===== src/rtl/uart_pkg.sv =====
// uart_pkg: shared definitions for the UART transmitter and receiver.
//   PAR_*          cfg_parity encodings (2'b11 behaves as PAR_NONE)
//   *_MIN / *_MAX  legal ranges for DATA_W and OVERSAMPLE
//   tx_state_t     transmitter frame states
//   parity_enabled true when a parity bit follows the data bits
package uart_pkg;

   localparam logic [1:0] PAR_NONE = 2'b00;
   localparam logic [1:0] PAR_EVEN = 2'b01;
   localparam logic [1:0] PAR_ODD  = 2'b10;

   localparam int DATA_W_MIN     = 5;
   localparam int DATA_W_MAX     = 9;
   localparam int OVERSAMPLE_MIN = 2;
   localparam int OVERSAMPLE_MAX = 64;

   typedef enum logic [2:0] {
      IDLE,
      START,
      DATA,
      PARITY,
      STOP
   } tx_state_t;

   function automatic logic parity_enabled(input logic [1:0] mode);
      return (mode == PAR_EVEN) || (mode == PAR_ODD);
   endfunction

endpackage


===== src/rtl/uart_bit_timer.sv =====
// uart_bit_timer: counts baud ticks and flags the last tick of each bit
// period. Shared by the transmitter and the receiver.
//   clk, rst_n_a  clock and asynchronous active-low reset
//   tick          one-clk-wide baud x OVERSAMPLE enable
//   run           count ticks only while high; counter held at 0 otherwise
//   restart       clears the counter; the tick in this cycle is discarded
//   bit_end       high in the cycle whose tick completes a bit period
module uart_bit_timer #(
   parameter int OVERSAMPLE = 16
) (
   input  logic clk,
   input  logic rst_n_a,
   input  logic tick,
   input  logic run,
   input  logic restart,
   output logic bit_end
);

   localparam int CNT_W = (OVERSAMPLE > 1) ? $clog2(OVERSAMPLE) : 1;

   logic [CNT_W-1:0] cnt;
   logic             at_last;

   assign at_last = (cnt == CNT_W'(OVERSAMPLE - 1));
   assign bit_end = run & tick & at_last;

   // NOTE: state registers use non-blocking assignments so every flop samples
   // pre-edge values regardless of block ordering.
   always_ff @(posedge clk or negedge rst_n_a) begin
      if (!rst_n_a) begin
         cnt <= '0;
      end else if (restart || !run) begin
         cnt <= '0;
      end else if (tick) begin
         cnt <= at_last ? '0 : cnt + CNT_W'(1);
      end
   end

endmodule


===== src/rtl/uart_tx_frame.sv =====
// uart_tx_frame: parametrised UART transmitter with valid/ready input.
// Sends start bit, DATA_W data bits LSB first, optional parity bit and one
// or two stop bits; each bit lasts OVERSAMPLE tick pulses.
//   clk, rst_n_a   clock and asynchronous active-low reset
//   tick           baud x OVERSAMPLE clock enable
//   tx_valid       word available on tx_data
//   tx_ready       word accepted when tx_valid & tx_ready at a clk edge
//   tx_data        word to send, LSB first
//   cfg_parity     00 none, 01 even, 10 odd, 11 none (latched per frame)
//   cfg_stop2      1 = two stop bits (latched per frame)
//   tx_break       hold the line low while idle
//   tx_busy        frame in progress
//   tx_done        one-clk pulse when the last stop bit ends
//   tx_out         serial line, idle high
module uart_tx_frame
   import uart_pkg::*;
#(
   parameter int DATA_W     = 8,
   parameter int OVERSAMPLE = 16
) (
   input  logic              clk,
   input  logic              rst_n_a,
   input  logic              tick,
   input  logic              tx_valid,
   output logic              tx_ready,
   input  logic [DATA_W-1:0] tx_data,
   input  logic [1:0]        cfg_parity,
   input  logic              cfg_stop2,
   input  logic              tx_break,
   output logic              tx_busy,
   output logic              tx_done,
   output logic              tx_out
);

   if (DATA_W < DATA_W_MIN || DATA_W > DATA_W_MAX) begin : g_bad_data_w
      $error("uart_tx_frame: DATA_W must be within 5..9");
   end
   if (OVERSAMPLE < OVERSAMPLE_MIN || OVERSAMPLE > OVERSAMPLE_MAX) begin : g_bad_ovs
      $error("uart_tx_frame: OVERSAMPLE must be within 2..64");
   end

   localparam int IDX_W = $clog2(DATA_W);

   tx_state_t         state;
   logic [DATA_W-1:0] shift;     // shadow copy of the word, shifted right per bit
   logic              par_en;    // shadow: frame carries a parity bit
   logic              par_bit;   // shadow: precomputed parity bit value
   logic              stop2;     // shadow: two stop bits
   logic              stop_idx;  // which stop period is running
   logic [IDX_W-1:0]  bit_idx;
   logic              handshake;
   logic              bit_end;

   // Ready follows tx_break directly so a break raised together with
   // tx_valid can never let a word slip through; state itself is registered.
   assign tx_ready  = (state == IDLE) & ~tx_break;
   assign handshake = tx_valid & tx_ready;

   uart_bit_timer #(
      .OVERSAMPLE(OVERSAMPLE)
   ) u_bit_timer (
      .clk    (clk),
      .rst_n_a(rst_n_a),
      .tick   (tick),
      .run    (tx_busy),
      .restart(handshake),
      .bit_end(bit_end)
   );

   always_ff @(posedge clk or negedge rst_n_a) begin
      // NOTE: the shadow datapath is reset along with the control state so a
      // frame abandoned by reset leaves no stale word or settings behind.
      if (!rst_n_a) begin
         state    <= IDLE;
         shift    <= '0;
         par_en   <= 1'b0;
         par_bit  <= 1'b0;
         stop2    <= 1'b0;
         stop_idx <= 1'b0;
         bit_idx  <= '0;
         tx_out   <= 1'b1;
         tx_busy  <= 1'b0;
         tx_done  <= 1'b0;
      end else begin
         tx_done <= 1'b0;
         case (state)
            IDLE: begin
               tx_out <= ~tx_break;
               if (handshake) begin
                  shift    <= tx_data;
                  par_en   <= parity_enabled(cfg_parity);
                  par_bit  <= (^tx_data) ^ (cfg_parity == PAR_ODD);
                  stop2    <= cfg_stop2;
                  stop_idx <= 1'b0;
                  bit_idx  <= '0;
                  tx_busy  <= 1'b1;
                  tx_out   <= 1'b0;
                  state    <= START;
               end
            end
            START: begin
               if (bit_end) begin
                  tx_out <= shift[0];
                  state  <= DATA;
               end
            end
            DATA: begin
               if (bit_end) begin
                  if (bit_idx == IDX_W'(DATA_W - 1)) begin
                     if (par_en) begin
                        tx_out <= par_bit;
                        state  <= PARITY;
                     end else begin
                        tx_out <= 1'b1;
                        state  <= STOP;
                     end
                  end else begin
                     // shift[1] is the bit that becomes shift[0] after this edge
                     tx_out  <= shift[1];
                     shift   <= shift >> 1;
                     bit_idx <= bit_idx + IDX_W'(1);
                  end
               end
            end
            PARITY: begin
               if (bit_end) begin
                  tx_out <= 1'b1;
                  state  <= STOP;
               end
            end
            STOP: begin
               if (bit_end) begin
                  if (stop2 && !stop_idx) begin
                     stop_idx <= 1'b1;
                  end else begin
                     tx_out  <= ~tx_break;
                     tx_busy <= 1'b0;
                     tx_done <= 1'b1;
                     state   <= IDLE;
                  end
               end
            end
            default: begin
               tx_out  <= 1'b1;
               tx_busy <= 1'b0;
               state   <= IDLE;
            end
         endcase
      end
   end

endmodule


===== config.mk =====
export PLATFORM = asap7
export DESIGN_NAME = uart_tx_frame
export DESIGN_NICKNAME = d
export VERILOG_FILES = /design/src/rtl/uart_pkg.sv /design/src/rtl/uart_bit_timer.sv /design/src/rtl/uart_tx_frame.sv
export SDC_FILE = /design/constraint.sdc
export NUM_CORES = 1
export LEC_CHECK = 0
export BUFFER_PORTS_ARGS = -buffer_cell BUFx3_ASAP7_75t_R
export CAP_MARGIN = 20
export CORE_MARGIN = 2
export CORE_UTILIZATION = 58
export CORNER = WC
export DETAILED_ROUTE_END_ITERATION = 16
export GPL_ROUTABILITY_DRIVEN = 0
export PLACE_DENSITY = 0.78
export SETUP_SLACK_MARGIN = 40.0
export SYNTH_ARGS = -nofsm -noshare
export SYNTH_HDL_FRONTEND = slang
export SYNTH_SLANG_ARGS = --single-unit
export TNS_END_PERCENT = 10

===== constraint.sdc =====
# times in ps, capacitances in fF
create_clock -name clk -period 490 [get_ports clk]
set_clock_uncertainty 5 [all_clocks]
set_input_delay 98 -clock clk [delete_from_list [all_inputs] [get_ports clk]]
set_output_delay 98 -clock clk [all_outputs]
set_load 1 [all_outputs]

==> metrics.yaml, run 1 <==
final_layout:
  stdcell_count: 248
  drive_above_1_share_pct: 32.8
  areaGrowthSynthToFinish_pct: 17.8
  nNetsFinal: 221
  diodes: 0
  layout_common_cells: "DFFASRHQNx1 (25), TIEHIx1 (25), INVx1 (20)"
clocking:
  clk_pin_slew_ps: 63
  clk_latency_ps: 73
  cts_tree: "built"
  cts.hold.buffers_added: 0
  numCtsBuffers: 3
  cts_max_level: 1
  cts_root_buf: "BUFx2"
  cts_sinks: 25
  clock_path_buffers: 2
logic_synthesis:
  synth-warning-count: 1
  synth_area_per_cell_sq_um: 0.142
  ys_ff_latch: 25
  netlist_area_sq_um: 22.7
  post_synth_inst_count: 159
  seq_area_frac_synth_pct: 41.8
  yosysUniqueCellTypes: 33
place:
  dp_cells: 242
  portBuffers: 19
  post-place-ws_ps: 45.3
  hpwl_um: 330
setup_path:
  reg2reg_from: "tx_busy$_DFFE_PN0P_"
  cp.required_ps: 533
  r2r_slack_ps: 51
  worstRegToRegCells: 5
  crit_start: "tx_busy$_DFFE_PN0P_"
  criticalPathCategory: "reg2reg"
  critPathCaptureType: "flip-flop"
  r2r_end: "bit_idx[2]$_DFFE_PN0P_"
  endpoint: "bit_idx[2]$_DFFE_PN0P_"
  critPathMaxFanout: 8
  cp.arrival_ps: 483
  setup.worst_path.start_class: "flip-flop"
drt:
  vias_per_cell: 6.21
  antenna_left: 0
  first_pass_iters: 2
  num_vias: 1539
  wl_per_cell_um: 1.63
  drc: 0
  drtIter0Drc: 30
  wl_um: 404
power_and_ir_drop:
  leakage_nw: 287
  power.density_mw_per_mm2: 2770
  ir_drop_mv: 1.32
sta:
  finalMaxSlewViolations: 0
  hold_viol: 0
  tightest_slew_ps: 118
  fin_setup_tns_ps: 0
  period_share_pct: 89.6
  worst_slack_ps: 50.9
  setup_viol: 0
  fmax_ghz: 2.28
  slew-limit-headroom_pct: 63.2
  period_needed_ps: 439
  rsz0062_at_grt: "no"
job:
  drv_cap: 0
die:
  start_util_pct: 62.0
  die-area_sq_um: 105
  core_area_sq_um: 36.6
  die_h_um: 10.3
  die_w_um: 10.3
  rows: 22
  io_pins: 20
outcome:
  status: "finished clean"
global_route:
  gr-total-overflow: 0
  grt_pass1_vias: 1476
  grt_max_degree: 26
  grtUsageTotal_pct: 4.87
  grt_pass1_wl_um: 671
worst_hold_path:
  hold_class: "in2async"
worst min-delay path by stage:
| stage | startpoint | end | slack, ps | cells after the start |
|---|---|---|---|---|
| after floorplan | rst_n_a | tx_out$_DFFE_PN1P_ | 50 | 0 |
| after global placement | shift[3]$_DFFE_PN0P_ | shift[3]$_DFFE_PN0P_ | 76 | 1 |
| after detailed placement | shift[6]$_DFFE_PN0P_ | shift[6]$_DFFE_PN0P_ | 80 | 1 |
| after CTS | rst_n_a | shift[0]$_DFFE_PN0P_ | 20 | 1 |
| after global routing | rst_n_a | tx_done$_DFF_PN0_ | 16 | 1 |
| final | rst_n_a | state[0]$_DFFE_PN0P_ | 17 | 1 |
state kept, by name, summed over array words and instances, names as in the netlist:
register and flops:
shift 8, par_en 1, tx_done 1, par_bit 1, tx_out 1, tx_busy 1
stop_idx 1, stop2 1, state 3, u_bit_timer.cnt 4, bit_idx 3
timing repair:
item | in CTS | in global routing
setup buffers | 2 | 0
resized for setup | 0 | 1
cloned | 0 | 0
endpoints found under the setup margin | 1 | 8
metal layers:
layer	up-vias	GRT usage (%)	routed length, um
M4	10	1.97	43
M3	85	9.76	195
M7	-	0	0
M5	0	1.10	13
M1	601	-	-
M6	0	0	0
M2	843	10.8	152
critical path: stages, from the launching register on:
cell,delay (ps)
DFFASRHQNx1,109
OR2x2,44
OR5x1,98
AO22x2,71
OR4x1,66
NAND2x1,22
through the flow:
stage	hold slack [ps]	instance area, sq um	util (%)	power, mW
after floorplan	50.2	23.7	-	0.0447
after global placement	76.5	26.1	71.4	0.0492
after detailed placement	79.6	26.1	71.4	0.0493
after CTS	19.7	26.7	72.9	0.0739
after global routing	15.6	26.7	73.0	0.0761
final	17.3	26.7	73.0	0.0738
layout make-up:
type / instances / area, sq um
Clock buffer: 4 / 0.423
Fill cell: 203 / 9.89
Inverter: 20 / 0.875
Multi-Input combinational cell: 105 / 11.4
Sequential cell: 25 / 9.48
Tap cell: 44 / 1.28
Tie cell: 25 / 1.09
Timing Repair Buffer: 25 / 2.10
cells by family after synthesis:
group                  after synthesis  synth area share (%)
AND/OR/NAND/NOR                     49                  20.3
buffers and inverters               28                  7.59
AO/OA/AOI/OAI                       43                  20.8
flip-flops                          25                  41.8
XOR/XNOR                            13                  9.27
other                                1                 0.193
cell usage after synthesis (all sizes together):
library cell  number  area share, %
OR5                1           0.51
OAI22              1           0.64
OAI21              1           0.51
AOI21             10            5.1
OR3                7            2.7
INV               20            3.9
BUF                8            3.7
AO22               1           0.64
AND3               4            1.5
DFFASRHQN         25             42
TIEHI              1           0.19
XNOR2             11            7.9
OR4                2           0.90
AO21              14            5.5
AND4               2           0.90
AO221              1           0.64
AOI22              1           0.64
OR2                2           0.77
NOR2               4            1.5
AND2               9            3.5
AO32               3            1.5
OA21               2           0.90
NAND2             15            6.0
OA211              9            4.6
XOR2               2            1.4
AND5               1           0.51
NOR3               1           0.71
NAND3              1           0.71
power breakdown:
part / total, mW / internal, mW / switching (mW)
Sequential: 0.0350 / 0.0344 / 0.000571
Clock: 0.0255 / 0.0117 / 0.0138
Combinational: 0.0133 / 0.00737 / 0.00572
Total: 0.0738 / 0.0534 / 0.0201
Power figures use the tool's default switching activity.
==> inputs of run 2 (changes only) <==
- CORE_UTILIZATION: 58 -> 50
- PLACE_DENSITY: 0.78 -> 0.69
- SETUP_SLACK_MARGIN: 40.0 -> not set
==> run 2 against run 1 <==
- flip-flop and latch count is the same
- die area grew 9.6%
- via count grew 2.5%
- wire length grew 0.25%
- clock power shrank 19%
- critical path depth is the same
- setup slack lost 16 ps
- largest power group unchanged
==> metrics.yaml, run 2 (synthesis gave the netlist of run 1 again) <==
outcome:
  status: "finished clean"  # unchanged
final_layout:
  diodes: 0  # unchanged
  layout_common_cells: "DFFASRHQNx1 (25), TIEHIx1 (25), INVx1 (20)"  # unchanged
  top_regs: "shift (8), u_bit_timer.cnt (4)"  # unchanged
  top_register: "shift"  # unchanged
  nNetsFinal: 218  # was 221
  fin_util_pct: 61.4  # was 73.0%
  largest_reg_flops: 8  # unchanged
  drive_above_1_share_pct: 31.3  # was 32.8%
  areaGrowthSynthToFinish_pct: 16.7  # was 17.8%
sta:
  fin_setup_tns_ps: 0  # unchanged
  slew-limit-headroom_pct: 60.9  # was 63.2%
  tightest_slew_ps: 125  # was 118 ps
  rsz0062_at_grt: "no"  # unchanged
  period_share_pct: 92.9  # was 89.6%
  fmax_ghz: 2.20  # was 2.28 GHz
  setup_viol: 0  # unchanged
  finalMaxSlewViolations: 0  # unchanged
  period_needed_ps: 455  # was 439 ps
  hold_viol: 0  # unchanged
die:
  io_pins: 20  # unchanged
  rows: 24  # was 22
  die_h_um: 10.7  # was 10.3 um
  start_util_pct: 52.6  # was 62.0%
  die_w_um: 10.7  # was 10.3 um
  core_area_sq_um: 43.0  # was 36.6 sq um
  die-area_sq_um: 115  # was 105 sq um
clocking:
  numCtsBuffers: 3  # unchanged
  clock_path_buffers: 2  # unchanged
  cts_max_level: 1  # unchanged
  cts.hold.buffers_added: 0  # unchanged
  clk_pin_slew_ps: 65  # was 63 ps
  cts_sinks: 25  # unchanged
  cts_tree: "built"  # unchanged
  ctsResizeCount: 0  # unchanged
  clk_latency_ps: 75  # was 73 ps
  cts_setup_buffers: 0  # was 2
  cts_root_buf: "BUFx2"  # unchanged
power_and_ir_drop:
  ir_drop_mv: 0.714  # was 1.32 mV
  power.density_mw_per_mm2: 2600  # was 2770 mW/mm^2
  total_power_mw: 0.0687  # was 0.0738 mW
  leakage_nw: 279  # was 287 nW
setup_path:
  criticalPathCategory: "reg2reg"  # unchanged
  critPathCaptureType: "flip-flop"  # unchanged
  critPathMaxFanout: 10  # was 8
  worstRegToRegCells: 5  # unchanged
  setup.worst_path.start_class: "flip-flop"  # unchanged
  cp.arrival_ps: 501  # was 483 ps
  cp.required_ps: 536  # was 533 ps
drt:
  antenna_left: 0  # unchanged
  drc: 0  # unchanged
  first_pass_iters: 2  # unchanged
  wl_um: 405  # was 404 um
  vias_per_cell: 6.33  # was 6.21
  wl_per_cell_um: 1.63  # about the same
  num_vias: 1577  # was 1539
  drtIter0Drc: 55  # was 30
global_route:
  grt_pass1_wl_um: 664  # was 671 um
  grt_max_degree: 26  # unchanged
  grtUsageTotal_pct: 4.44  # was 4.87%
  grt_pass1_vias: 1420  # was 1476
  gr-total-overflow: 0  # unchanged
worst_hold_path:
  hold_class: "in2async"  # unchanged
place:
  portBuffers: 19  # unchanged
  hpwl_um: 321  # was 330 um
job:
  drv_cap: 0  # unchanged
run 2: where the power goes:
part           switching [mW]  total, mW  leakage (nW)  internal, mW
combinational         0.00553     0.0130           214       0.00729
sequential           0.000585     0.0350          61.0        0.0344
clock                  0.0141     0.0206          3.77       0.00650
total                  0.0202     0.0687           279        0.0482
run 2: metrics by stage:
| stage | instances | setup slack [ps] | hold WS (ps) | area [sq um] |
|---|---|---|---|---|
| floorplan | 183 | 75.1 | 50.2 | 23.7 |
| finish | 249 | 34.7 | 14.5 | 26.4 |
| global route | 249 | 15.1 | 11.7 | 26.4 |
| global placement | 245 | 61.2 | 77.4 | 26.1 |
| CTS | 249 | 34.2 | 18.3 | 26.4 |
| detailed placement | 245 | 51.6 | 77.6 | 26.1 |
run 2: layer usage:
| metal | GRT usage (%) | up-vias | wire [um] |
|---|---|---|---|
| M3 | 8.10 | 88 | 194 |
| M7 | 0 | - | 0 |
| M6 | 0 | 0 | 0 |
| M4 | 1.85 | 11 | 45 |
| M2 | 10.4 | 883 | 153 |
| M1 | - | 595 | - |
| M5 | 1.43 | 0 | 12 |
run 2: cell type report:
type,instances,area (sq um)
fill,231,16.6
inverter,20,0.875
multi-input combinational,105,11.4
tap,48,1.40
timing repair buffer,22,1.88
clock buffer,4,0.292
tie,25,1.09
sequential,25,9.48
run 2: final timing paths:
check / startpoint / end / slack (ps)
max in group asynchronous: rst_n_a / tx_out$_DFFE_PN1P_ / 398
setup / recovery: state[0]$_DFFE_PN0P_ / bit_idx[1]$_DFFE_PN0P_ / 35
hold / removal: rst_n_a / state[0]$_DFFE_PN0P_ / 14
hold reg to reg: shift[5]$_DFFE_PN0P_ / shift[5]$_DFFE_PN0P_ / 75
min in group clk: cfg_stop2 / stop2$_DFFE_PN0P_ / 34
setup reg to reg: state[0]$_DFFE_PN0P_ / bit_idx[1]$_DFFE_PN0P_ / 35
run 2: worst max-delay path: stages, from the launching register on:
cell	delay, ps
DFFASRHQNx1	149
NAND2x1	70
NOR2x1	56
AOI22x1	67
AND4x1	56
AO21x2	26
==> inputs of run 3 (changes only) <==
- ABC_AREA: not set -> 1
- CELL_PAD_IN_SITES_DETAIL_PLACEMENT: not set -> 1
- CELL_PAD_IN_SITES_GLOBAL_PLACEMENT: not set -> 1
- CORE_ASPECT_RATIO: not set -> 0.75
- CORE_UTILIZATION: 50 -> 47
- PLACE_DENSITY: 0.69 -> 0.78
==> run 3 against run 2 <==
- combinational power is 7% higher
- setup slack got worse by 18 ps
- critical path depth fell by 1
- global-route usage is 0.12 points higher
- largest power group unchanged
- core utilization is 4.9 points lower
- total power is 1.1% lower
- sequential power shrank 7.1%
- sequential share of layout area fell by 3.8 points
==> metrics.yaml, run 3 <==
sta:
  finalMaxSlewViolations: 0  # unchanged
  period_share_pct: 96.7  # was 92.9%
  setup_viol: 0  # unchanged
  fin_setup_tns_ps: 0  # unchanged
  tightest_slew_ps: 119  # was 125 ps
  rsz0062_at_grt: "no"  # unchanged
  hold_viol: 0  # unchanged
  fmax_ghz: 2.11  # was 2.20 GHz
  slew-limit-headroom_pct: 62.8  # was 60.9%
  worst_slack_ps: 16.2  # was 34.7 ps
  period_needed_ps: 474  # was 455 ps
drt:
  wl_um: 477  # was 405 um
  first_pass_iters: 2  # unchanged
  drtIter0Drc: 84  # was 55
  wl_m4_um: 32  # was 45 um
  antenna_left: 0  # unchanged
  top_layer_used: "M5"  # unchanged
  vias_per_cell: 6.08  # was 6.33
  drt-m2-wl_um: 201  # was 153 um
  drc: 0  # unchanged
  num_vias: 1751  # was 1577
  m3_length_um: 212  # was 194 um
  wl_per_cell_um: 1.66  # was 1.63 um
logic_synthesis:
  synth-warning-count: 1  # unchanged
  yosysUniqueCellTypes: 30  # was 33
  ys_top_cells_by_count: "NOR2x1 (30), DFFASRHQNx1 (25), INVx1 (19), NAND2x1 (19), OAI21x1 (16)"  # was DFFASRHQNx1 (25), INVx1 (20), NAND2x1 (14)
  seq_area_frac_synth_pct: 37.2  # was 41.8%
  ys.flop_type: "DFFASRHQNx1"  # unchanged
  ys_ff_latch: 25  # unchanged
  synthTopCellsByArea: "DFFASRHQNx1 (37%), NOR2x1 (10%), OAI21x1 (7.3%)"  # was DFFASRHQNx1 (42%), XNOR2x2 (7.1%), NAND2x1 (5.4%)
  async_flop_share_pct: 100  # unchanged
  netlist_area_sq_um: 25.4  # was 22.7 sq um
  yosysMostFrequentCell: "NOR2x1"  # was DFFASRHQNx1
  post_synth_inst_count: 193  # was 159
  synth_area_per_cell_sq_um: 0.132  # was 0.142 sq um
  yosysTopAreaCellShare_pct: 37.2  # was 41.8%
  yosysTopAreaCell: "DFFASRHQNx1"  # unchanged
final_layout:
  nNetsFinal: 259  # was 218
  largest_reg_flops: 8  # unchanged
  layout_common_cells: "NOR2x1 (30), DFFASRHQNx1 (25), TIEHIx1 (25)"  # was DFFASRHQNx1 (25), TIEHIx1 (25), INVx1 (20)
  drive_above_1_share_pct: 29.8  # was 31.3%
  fillCellCount: 398  # was 231
  diodes: 0  # unchanged
  top_regs: "shift (8), u_bit_timer.cnt (4)"  # unchanged
  areaGrowthSynthToFinish_pct: 16.2  # was 16.7%
  final_common_cell: "NOR2x1"
  top_register: "shift"  # unchanged
clocking:
  clock_path_buffers: 2  # unchanged
  clk_pin_slew_ps: 73  # was 65 ps
  numCtsBuffers: 3  # unchanged
  cts_root_buf: "BUFx2"  # unchanged
  cts_setup_buffers: 0  # unchanged
  clk_latency_ps: 78  # was 75 ps
  cts.hold.buffers_added: 0  # unchanged
  ctsResizeCount: 0  # unchanged
  cts_tree: "built"  # unchanged
  cts_sinks: 25  # unchanged
  cts_max_level: 1  # unchanged
die:
  die_w_um: 12.5  # was 10.7 um
  start_util_pct: 48.6  # was 52.6%
  rows: 23  # was 24
  core_area_sq_um: 52.3  # was 43.0 sq um
  io_pins: 20  # unchanged
  die-area_sq_um: 130  # was 115 sq um
  die_h_um: 10.4  # was 10.7 um
setup_path:
  critPathMaxFanout: 6  # was 10
  cp.required_ps: 387  # was 536 ps
  setup.worst_path.start_class: "flip-flop"  # unchanged
  criticalPathCategory: "reg2out"  # was reg2reg
  critPathCaptureType: "primary output"  # was flip-flop
  cp.arrival_ps: 371  # was 501 ps
job:
  drv_cap: 0  # unchanged
power_and_ir_drop:
  power.density_mw_per_mm2: 2300  # was 2600 mW/mm^2
  ir_drop_mv: 1.19  # was 0.714 mV
  leakage_nw: 339  # was 279 nW
global_route:
  grt_pass1_vias: 1646  # was 1420
  grt_pass1_wl_um: 771  # was 664 um
  grt_max_degree: 26  # unchanged
  gr-total-overflow: 0  # unchanged
  grtUsageTotal_pct: 4.57  # was 4.44%
place:
  portBuffers: 19  # unchanged
  hpwl_um: 381  # was 321 um
  post-place-ws_ps: 27.0  # was 51.6 ps
worst_hold_path:
  hold_class: "in2async"  # unchanged
outcome:
  status: "finished clean"  # unchanged
-- run 3: cell families (layout without fill, tap and decap cells) --
kind of cell               Yosys count  after routing  synth area share (%)
and+or+nand+nor                     80             80                  29.0
AOI/OAI and AO/OA                   47             47                  19.4
buffers and inverters               30             55                  7.97
DFF                                 25             25                  37.2
xor gates and xnor gates             9              9                  5.67
adders and majority gates            1              1                 0.516
other                                1             25                 0.172
-- run 3: worst max-delay path, cell delays in order (launching register included) --
cell and delay (ps):
DFFASRHQNx1 135, NAND2x2 53, NOR2x1 39, AND2x2 39
BUFx3 27
-- run 3: area by class of cell --
type,count,area (sq um),area share [%]
multi-input cells,137,13.9,47.0
flip-flops and latches,25,9.48,32.1
repair buffers,27,2.29,7.75
well taps,46,1.34,4.54
inverters,24,1.15,3.90
tie cells,25,1.09,3.70
clock buffers,3,0.219,0.740
clock inverters,1,0.0875,0.296
-- run 3: stage by stage --
| step | power [mW] | util (%) | instances | hold WS, ps | cell area [sq um] |
|---|---|---|---|---|---|
| finish | 0.0680 | 56.5 | 288 | 12.0 | 29.6 |
| CTS | 0.0683 | 56.1 | 285 | 12.0 | 29.3 |
| detailed placement | 0.0474 | 55.5 | 281 | 79.6 | 29.0 |
| global placement | 0.0472 | 55.5 | 281 | 77.5 | 29.0 |
| global route | 0.0706 | 56.5 | 288 | 8.08 | 29.6 |
| floorplan | 0.0428 | - | 217 | 50.2 | 26.5 |
-- run 3: where the power goes --
| part | internal, mW | switching, mW |
|---|---|---|
| Combinational | 0.00591 | 0.00774 |
| Clock | 0.00591 | 0.0156 |
| Sequential | 0.0324 | 0 |
-- run 3: final timing paths --
| path | startpoint | end | slack, ps | cells after the start |
|---|---|---|---|---|
| worst max-delay path | state[1]$_DFFE_PN0P_ | tx_ready | 16 | 4 |
| worst min-delay path | rst_n_a | u_bit_timer.cnt[2]$_DFFE_PN0P_ | 12 | 1 |
| worst max register to register | state[0]$_DFFE_PN0P_ | shift[2]$_DFFE_PN0P_ | 20 | 7 |
| worst min register to register | stop_idx$_DFFE_PN0P_ | stop_idx$_DFFE_PN0P_ | 77 | 1 |
| max in group asynchronous | rst_n_a | tx_out$_DFFE_PN1P_ | 395 | 1 |
| min in group clk | cfg_stop2 | stop2$_DFFE_PN0P_ | 30 | 2 |
-- run 3: layer usage --
metal | GRT usage [%] | vias up
M7 | 0 | -
M2 | 11.1 | 974
M1 | - | 688
M6 | 0 | 0
M5 | 2.25 | 0
M4 | 1.50 | 20
M3 | 7.72 | 69
